$ cat src/rtl/fifo_uart_pkg.sv
// Shared types and line levels for the FIFO-drain UART transmitter.
// The PARITY state exists only when FIFO_UART_TX_PARITY_EN is defined.
package fifo_uart_pkg;

  typedef enum logic [2:0] {
    IDLE,
    LOAD,
    START,
    DATA,
`ifdef FIFO_UART_TX_PARITY_EN
    PARITY,
`endif
    STOP
  } tx_state_e;

  localparam logic IDLE_LEVEL  = 1'b1;
  localparam logic START_LEVEL = 1'b0;

endpackage

$ cat src/rtl/fifo_uart_tx_if.sv
// Read port of the upstream synchronous FIFO.
// master: the drain that pops; slave: the FIFO itself.
interface fifo_uart_tx_if #(
  parameter int WIDTH = 8
);

  logic             fifo_rd;
  logic             fifo_empty;
  logic [WIDTH-1:0] fifo_data;

  modport master (
    output fifo_rd,
    input  fifo_empty,
    input  fifo_data
  );

  modport slave (
    input  fifo_rd,
    output fifo_empty,
    output fifo_data
  );

endinterface

$ cat src/rtl/fifo_uart_tx_baud.sv
// Bit-period divider: tick on the last cycle of each bit period.
// pre_tick flags the cycle before tick so callers can register outputs.
module baud_tick_gen #(
  parameter int CLKS_PER_BIT = 16
) (
  input  logic clk,
  input  logic rst_n,
  input  logic clear,
  output logic tick,
  output logic pre_tick
);

  localparam int CW = (CLKS_PER_BIT > 2) ? $clog2(CLKS_PER_BIT) : 1;
  localparam logic [CW-1:0] LAST = CW'(CLKS_PER_BIT - 1);
  localparam logic [CW-1:0] PRE  = CW'(CLKS_PER_BIT - 2);

  logic [CW-1:0] cnt;

  assign tick     = (cnt == LAST);
  assign pre_tick = !clear && (cnt == PRE);

  always_ff @(posedge clk or negedge rst_n) begin
    if (!rst_n) begin
      cnt <= '0;
    end else if (clear || tick) begin
      cnt <= '0;
    end else begin
      cnt <= cnt + CW'(1);
    end
  end

endmodule

$ cat src/rtl/fifo_uart_tx.sv
// Pops bytes from the FIFO and serialises them as UART frames.
// Optional even parity bit: define FIFO_UART_TX_PARITY_EN.
module fifo_uart_tx
  import fifo_uart_pkg::*;
#(
  parameter int WIDTH        = 8,
  parameter int CLKS_PER_BIT = 16,
  parameter int STOP_BITS    = 1
) (
  input  logic           clk,
  input  logic           rst_n,
  input  logic           en,
  fifo_uart_tx_if.master fifo,
  output logic           tx,
  output logic           busy,
  output logic           frame_done
);

  localparam int BW = $clog2(WIDTH + 1);
  localparam logic [BW-1:0] LAST_BIT  = BW'(WIDTH - 1);
  localparam logic [BW-1:0] LAST_STOP = BW'(STOP_BITS - 1);

  tx_state_e        state_q, state_n;
  logic [WIDTH-1:0] shift_q, shift_n;
  logic [BW-1:0]    bit_q, bit_n;
  logic             tick, pre_tick, clear;
  logic             tx_d, done_d, rd_d;
`ifdef FIFO_UART_TX_PARITY_EN
  logic             parity_q;
`endif

  assign clear = (state_q == IDLE) || (state_q == LOAD);

  baud_tick_gen #(
    .CLKS_PER_BIT(CLKS_PER_BIT)
  ) u_baud (
    .clk      (clk),
    .rst_n    (rst_n),
    .clear    (clear),
    .tick     (tick),
    .pre_tick (pre_tick)
  );

  always_comb begin
    state_n = state_q;
    shift_n = shift_q;
    bit_n   = bit_q;
    case (state_q)
      IDLE: if (fifo.fifo_rd) state_n = LOAD;
      LOAD: begin
        shift_n = fifo.fifo_data;
        bit_n   = '0;
        state_n = START;
      end
      START: if (tick) state_n = DATA;
      DATA: if (tick) begin
        shift_n = shift_q >> 1;
        if (bit_q == LAST_BIT) begin
          bit_n   = '0;
`ifdef FIFO_UART_TX_PARITY_EN
          state_n = PARITY;
`else
          state_n = STOP;
`endif
        end else begin
          bit_n = bit_q + BW'(1);
        end
      end
`ifdef FIFO_UART_TX_PARITY_EN
      PARITY: if (tick) state_n = STOP;
`endif
      STOP: if (tick) begin
        if (bit_q == LAST_STOP) begin
          state_n = IDLE;
        end else begin
          bit_n = bit_q + BW'(1);
        end
      end
      default: state_n = IDLE;
    endcase
  end

  // Outputs are registered, so they decode the next state.
  always_comb begin
    tx_d = IDLE_LEVEL;
    case (state_n)
      START:  tx_d = START_LEVEL;
      DATA:   tx_d = shift_n[0];
`ifdef FIFO_UART_TX_PARITY_EN
      PARITY: tx_d = parity_q;
`endif
      default: tx_d = IDLE_LEVEL;
    endcase
    done_d = (state_n == STOP) && (bit_n == LAST_STOP) && pre_tick;
    rd_d   = (state_n == IDLE) && en && !fifo.fifo_empty;
  end

  always_ff @(posedge clk or negedge rst_n) begin
    if (!rst_n) begin
      state_q      <= IDLE;
      shift_q      <= '0;
      bit_q        <= '0;
      tx           <= IDLE_LEVEL;
      busy         <= 1'b0;
      frame_done   <= 1'b0;
      fifo.fifo_rd <= 1'b0;
    end else begin
      state_q      <= state_n;
      shift_q      <= shift_n;
      bit_q        <= bit_n;
      tx           <= tx_d;
      busy         <= (state_n != IDLE);
      frame_done   <= done_d;
      fifo.fifo_rd <= rd_d;
    end
  end

`ifdef FIFO_UART_TX_PARITY_EN
  always_ff @(posedge clk or negedge rst_n) begin
    if (!rst_n) begin
      parity_q <= 1'b0;
    end else if (state_q == LOAD) begin
      parity_q <= ^fifo.fifo_data;
    end
  end
`endif

endmodule

$ cat src/flat_wrapper.sv
// flat-port wrapper written by rule: the top's interface ports become plain ports
module fifo_uart_tx_flat import fifo_uart_pkg::*;
#(
  parameter int WIDTH        = 8,
  parameter int CLKS_PER_BIT = 16,
  parameter int STOP_BITS    = 1
)
  (clk, rst_n, en, tx, busy, frame_done, fifo_fifo_rd, fifo_fifo_empty, fifo_fifo_data);
  fifo_uart_tx_if #(.WIDTH(WIDTH)) fifo_i ();
  input  logic clk;
  input  logic rst_n;
  input  logic en;
  output logic tx;
  output logic busy;
  output logic frame_done;
  output wire logic [$bits(fifo_i.fifo_rd)-1:0] fifo_fifo_rd;
  input wire logic [$bits(fifo_i.fifo_empty)-1:0] fifo_fifo_empty;
  input wire logic [$bits(fifo_i.fifo_data)-1:0] fifo_fifo_data;
  assign fifo_fifo_rd = fifo_i.fifo_rd;
  assign fifo_i.fifo_empty = fifo_fifo_empty;
  assign fifo_i.fifo_data = fifo_fifo_data;
  fifo_uart_tx #(.WIDTH(WIDTH), .CLKS_PER_BIT(CLKS_PER_BIT), .STOP_BITS(STOP_BITS)) u_core (.clk(clk), .rst_n(rst_n), .en(en), .fifo(fifo_i), .tx(tx), .busy(busy), .frame_done(frame_done));
endmodule
$ cat config.mk
export PLATFORM = ihp-sg13g2
export DESIGN_NAME = fifo_uart_tx_flat
export DESIGN_NICKNAME = d
export VERILOG_FILES = /design/src/rtl/fifo_uart_pkg.sv /design/src/rtl/fifo_uart_tx_if.sv /design/src/rtl/fifo_uart_tx_baud.sv /design/src/rtl/fifo_uart_tx.sv /design/src/flat_wrapper.sv
export SDC_FILE = /design/constraint.sdc
export NUM_CORES = 1
export LEC_CHECK = 0
export BUFFER_PORTS_ARGS = -buffer_cell sg13g2_buf_4
export CAP_MARGIN = 20
export CORE_AREA = 35 35 98 101
export DETAILED_ROUTE_END_ITERATION = 12
export DIE_AREA = 0 0 133 136
export GPL_TIMING_DRIVEN = 1
export PLACE_DENSITY = 0.81
export RECOVER_POWER = 50
export SETUP_SLACK_MARGIN = 0.5
export SYNTH_ARGS = -nofsm -noshare
export SYNTH_HDL_FRONTEND = slang
export SYNTH_SLANG_ARGS = --single-unit
$ cat constraint.sdc
create_clock -name clk -period 2.88 [get_ports clk]
set_clock_uncertainty 0.15 [all_clocks]
set_input_delay 0 -clock clk [delete_from_list [all_inputs] [get_ports clk]]
set_output_delay 0 -clock clk [all_outputs]
set_load 0.1 [all_outputs]
== After elaboration in Yosys (flattened, before gate mapping) ==
Index checks and enable logic that the tools add are counted.
Storage, ports and cells
  bits in registers: 23
  input port bits: 12
  output and inout port bits: 4
  word-level logic and storage cells: 54
Operators by class
  add/sub/neg operators: 2
  equal/unequal tests: 11
  mux-type cells: 16
  reduce and logical (&&, ||, !) cells: 16
Operator list (count)
  4-bit 2-to-1 mux: 5
  3-bit 2-to-1 mux: 6
  8-bit case mux with 2 select lines: 1
  3-bit case mux with 5 select lines: 1
  3-bit by 2-bit equality test with 1-bit output (second input constant): 4
  4-bit case mux with 3 select lines: 1
  4-bit by 1-bit adder with 4-bit output (second input constant): 2
  4-bit equality test (second input constant): 2
  4-bit zero test: 2
  8-bit 2-to-1 mux: 1
  3-bit equality test (second input constant): 2
  3-bit zero test: 2
  1-bit logical AND: 5
  4-bit by 3-bit equality test with 1-bit output (second input constant): 1
  3-bit by 1-bit equality test with 1-bit output (second input constant): 1
  3-bit nonzero test: 1
  1-bit zero test: 2
  1-bit logical OR: 2
  2-bit != test (second input constant): 1
  1-bit case mux with 2 select lines: 1
  2-bit AND reduction: 1
  2-bit nonzero test: 1

== Depth between registers and ports, before layout ==
  depth after elaboration: 7
  mapped depth: 6
  gate-level depth less buffers: 5

== Modules after synthesis ==
From an unflattened synthesis, not the netlist that was laid out.
Second synthesis, totals
  cell total of the unflattened synthesis: 139
  area total of the unflattened synthesis: 2263.8 µm²
Modules (own cells, without submodules)
  fifo_uart_tx: times used 1, cells each 124, area an instance 1946.3 µm²
  baud_tick_gen: times used 1, cells each 15, area an instance 317.5 µm²

== Least setup slack after synthesis ==
OpenSTA, ideal clock, no wires.
  path type: register to register
  start: register u_core.u_baud.cnt[0]
  end: register u_core.frame_done
  setup time: 0.136 ns
  data arrival time: 0.949 ns
  required time: 2.594 ns
  slack: 1.645 ns
  cell stages (with the launch flop): 6
  clock period less this slack: 1.235 ns
  cell sequence: dfrbpq_1 nand4_1 or4_1 o21ai_1 nand4_1 nor4_2
Between the ends
  cells in the longest elaborated chain, start to end: 6
  elaborated cells on any way between the ends: 14
  classes of those cells: 3 x eq/ne; 7 x mux; 4 x reduce/logical
RTL lines
  start: declaration: RTL line fifo_uart_tx_baud.sv:17  | logic [CW-1:0] cnt;
  start signal: assignment: RTL line fifo_uart_tx_baud.sv:28  | cnt <= cnt + CW'(1);
  4-bit equality test (*): RTL line fifo_uart_tx_baud.sv:19  | assign tick = (cnt == LAST);
  3-bit 2-to-1 mux (on tied branches): RTL line fifo_uart_tx.sv:72, fifo_uart_tx.sv:55, fifo_uart_tx.sv:56
  3-bit case mux with 5 select lines (*): RTL line fifo_uart_tx.sv:48  | case (state_q)
  named net u_core.state_n[2]: RTL line fifo_uart_tx.sv:23  | tx_state_e state_q, state_n;
  3-bit equality test (*): RTL line fifo_uart_tx.sv:94  | done_d = (state_n == STOP) && (bit_n == LAST_STOP) && pre_tick;
  1-bit logical AND (*) (2 in series): RTL line fifo_uart_tx.sv:94
  named net u_core.done_d: RTL line fifo_uart_tx.sv:27  | logic tx_d, done_d, rd_d;
  end signal: assignment: RTL line fifo_uart_tx.sv:113  | frame_done <= done_d;
  end: declaration: RTL line fifo_uart_tx.sv:16  | output logic frame_done
The timed path passes the listed nets; every way through them passes the cells marked *.
A chain may end at the register's enable or synchronous reset.

== Final worst setup path ==
  start: register u_core.u_baud.cnt[0]
  end: register u_core.bit_q[3]
Between the ends
  cells in the longest elaborated chain, start to end: 3
  elaborated cells on any way between the ends: 4
  classes of those cells: 1 x eq/ne; 3 x mux
RTL lines
  4-bit equality test (*): RTL line fifo_uart_tx_baud.sv:19
  4-bit 2-to-1 mux (on tied branches): RTL line fifo_uart_tx.sv:72, fifo_uart_tx.sv:56
  4-bit case mux with 3 select lines (*): RTL line fifo_uart_tx.sv:48
  named net u_core.bit_n[3]: RTL line fifo_uart_tx.sv:25  | logic [BW-1:0] bit_q, bit_n;
  end signal: assignment: RTL line fifo_uart_tx.sv:110  | bit_q <= bit_n;
  end: declaration: RTL line fifo_uart_tx.sv:25
Marks and branches as above.

==> impl_metrics.env <==
export IMPL_timing_critical_path_slowest_stage_cell="nand3_1"
export IMPL_worst_r2r_cell_count=6
export IMPL_synth_top_cell_by_area="dfrbpq_1"
export IMPL_cts_num_sinks=23
export IMPL_synth_compound_area_share=0.193
export IMPL_cts_repair_resized=0
export IMPL_placementRows=16
export IMPL_cts_root_to_sink_buffers=2
export IMPL_dr_first_iter_drc_count=31
export IMPL_wl_metal3_mm=1.99
export IMPL_synth_top_cells_by_area="dfrbpq_1 (50%), a22oi_1 (8.1%), o21ai_1 (5.6%)"
export IMPL_setup_worst_path_end_class="flip-flop"
export IMPL_chip_width_um=133
export IMPL_ys_seq_area_frac=0.497
export IMPL_ios=16
export IMPL_worst_endpoint_required_ns=2.83
export IMPL_fin_setup_tns_ns=0
export IMPL_drc_violation_count_after_routing=0
export IMPL_routed_wire_length_mm=4.56
export IMPL_htree_num_levels=2
export IMPL_finalWeightedCongestion=0.493
export IMPL_maxSlewViolCount=0
export IMPL_worst_endpoint_arrival_ns=1.53
export IMPL_clkSlewWorstSetupHoldPaths_ns=0.08
export IMPL_clock_root_buffer="buf_2"
export IMPL_num_antenna_cells=0
export IMPL_io_buffers=15
export IMPL_cts_tree="built"
export IMPL_numCtsBuffers=5
export IMPL_worstHoldPathType="flip-flop to flip-flop"
export IMPL_multiplexer_area_fraction_after_synthesis=0
export IMPL_cp_num_cells=6
export IMPL_postRouteAntennaNets=0
export IMPL_synth_comb_area_leader="simple AND/OR/NAND/NOR gates"
export IMPL_globalRouteTotalUtil=0.0348
export IMPL_detail_route_vias_per_cell=6.62
export IMPL_worst_slew_pin_slew_ns=0.435
export IMPL_post_route_fraction_of_the_period_consumed_by_the_critical_path=0.548
export IMPL_holdPathStages=2
export IMPL_route_metal4_wl_um=173
export IMPL_finalSetupViolCount=0
export IMPL_synthDistinctLibCells=28
export IMPL_synth_fp_nets=155
export IMPL_layout_nets=191
export IMPL_critPathBufInv=1
export IMPL_floorplan_initialDensity=0.596
export IMPL_drive_gt1_frac=0.101
export IMPL_grt_start_max_net_pins=9
export IMPL_netlist_area_um2=2270
export IMPL_core_um2=3800
export IMPL_grt_pass1_vias=1166
export IMPL_timing_max_cap_violations=0
export IMPL_fanout_violations=0
export IMPL_stage_delay_of_the_slowest_cell_on_the_critical_path_ns=0.27
export IMPL_cellPowerDensity_nw_per_um2=350
export IMPL_synth_seq_cells=23
export IMPL_synthXorXnorAreaFrac=0.0192
export IMPL_synth_area_per_cell_um2=15.8
export IMPL_worst_setup_path_type="flip-flop to flip-flop"
export IMPL_detailedRoute_firstPassIterationCount=4
export IMPL_antenna_found_initial=0
export IMPL_metal2Wirelength_mm=2.39
export IMPL_die_height_um=136
export IMPL_synth_warnings=1
export IMPL_via_count=1179
export IMPL_synth_top_cell_area_share=0.497
export IMPL_yosys_area_share_simple=0.239
export IMPL_layout_filler_cells=188
export IMPL_worstSetupStartpointType="flip-flop"
export IMPL_die_area_um2=18100
export IMPL_first_pass_grt_wire_length_mm=7.14
export IMPL_global_route_overflow_total=0
export IMPL_area_overhead_vs_synth_pct=18.4
export IMPL_ctsHoldBuffers=11
export IMPL_critical_path_top_delay_family="simple AND/OR/NAND/NOR gates"
export IMPL_skew_pair_late_insertion_delay_ns=0.20
export IMPL_timing_max_slew_rel_slack=0.826
export IMPL_cp_cell_sequence="and4_1 > buf_1 > nand3_1 > o21ai_1 > nand3_1 > a21o_1"
export IMPL_nWellTaps=0
export IMPL_worst_ir_drop_vdd_mv=1.93
export IMPL_finalHoldViolations=0
export IMPL_detailed_place_hpwl_mm=3.40
export IMPL_unrepaired_setup_endpoints_after_global_routing="false"
export IMPL_postSynthCellCount=143
export IMPL_leakage_power_of_the_design_nw=84.5
export IMPL_place_ws_ns=1.33
export IMPL_setup_slack_ns=1.30
export IMPL_layout_min_cycle_time_ns=1.58
export IMPL_synth_top_flop_cell="dfrbpq_1"
export IMPL_outcome="finished, final reports clean"
export IMPL_cpMostUsedCell="nand3_1"
export IMPL_critical_path_max_fanout=7
export IMPL_wl_per_cell_um=25.6
export IMPL_timing_fmax_mhz=634
export IMPL_postCtsSetupRepairBufs=0
Yosys cell counts (3+ instances only):
library cell,n
nand3_1,12
nor3_1,3
buf_1,5
a22oi_1,17
a21oi_1,5
inv_1,8
and2_1,3
nand2_1,9
nand4_1,3
o21ai_1,14
dfrbpq_1,23
nor2_1,15
a21o_1,4
flip-flops by register name, summed over array words and instances, names as in the netlist:
name / count
u_core.shift_q: 8
u_core.bit_q: 4
u_core.u_baud.cnt: 4
u_core.state_q: 3
u_core.busy: 1
u_core.fifo.fifo_rd: 1
u_core.frame_done: 1
u_core.tx: 1
cell families (layout without fill, tap and decap cells):
logic type                after synthesis  count (layout)
xor gates and xnor gates                3               3
and+or+nand+nor                        59              59
AOI/OAI and AO/OA                      42              42
buffers and inverters                  16              51
DFF                                    23              23
power breakdown:
part	switching [mW]	internal (mW)
sequential	0.0520	0.529
clock	0.0659	0.0359
combinational	0.152	0.106
total	0.269	0.671
metal layers:
metal,up-vias,global-route usage,part of all wire
Metal5,-,0,0.00066
Metal4,2,0.000507,0.038
Metal3,38,0.0545,0.44
Metal2,535,0.0880,0.52
Metal1,604,-,-
worst reg2reg max path, stage delays in order (launching register included):
cell,delay (ns)
dfrbpq_1,0.25
and4_1,0.24
buf_1,0.17
nand3_1,0.27
o21ai_1,0.17
nand3_1,0.11
a21o_1,0.13
final timing paths:
| kind | slack [ns] | start | endpoint |
|---|---|---|---|
| worst max-delay path | 1.30 | u_core.u_baud.cnt[0] | u_core.bit_q[3] |
| worst min-delay path | 0.15 | u_core.fifo.fifo_rd | u_core.state_q[0] |
| worst max register to register | 1.30 | u_core.u_baud.cnt[0] | u_core.bit_q[3] |
| worst min register to register | 0.15 | u_core.fifo.fifo_rd | u_core.state_q[0] |
| max in group asynchronous | 1.87 | rst_n | u_core.u_baud.cnt[2] |
| min in group asynchronous | 0.24 | rst_n | u_core.shift_q[5] |
metrics by stage:
stage / power, mW / util / cell area [um2] / hold slack [ns] / std cells
after floorplan: 0.769 / - / 2270 / -0.0913 / 143
after global placement: 0.822 / 0.655 / 2490 / -0.0164 / 161
after detailed placement: 0.838 / 0.655 / 2490 / -0.0140 / 161
after CTS: 0.944 / 0.715 / 2720 / 0.160 / 178
after global routing: 0.983 / 0.706 / 2680 / 0.155 / 178
final: 0.941 / 0.706 / 2680 / 0.152 / 178
final cells by class:
| class | count | area, um2 | share of cell area |
|---|---|---|---|
| Clock inverter | 1 | 5.44 | 0.00203 |
| Multi-Input combinational cell | 104 | 1020 | 0.381 |
| Clock buffer | 5 | 45.4 | 0.0169 |
| Inverter | 8 | 43.5 | 0.0162 |
| Sequential cell | 23 | 1130 | 0.420 |
| Timing Repair Buffer | 37 | 441 | 0.164 |
cells in the final DEF (no fill, tap or decap), types with 4 or more instances in the layout:
cell type / instances
a21o_1: 4
a21oi_1: 5
a22oi_1: 17
buf_1: 16
buf_2: 5
buf_4: 10
dfrbpq_1: 23
dlygate4sd3_1: 11
inv_1: 9
nand2_1: 9
nand3_1: 12
nor2_1: 15
o21ai_1: 14
Power figures use the tool's default switching activity.
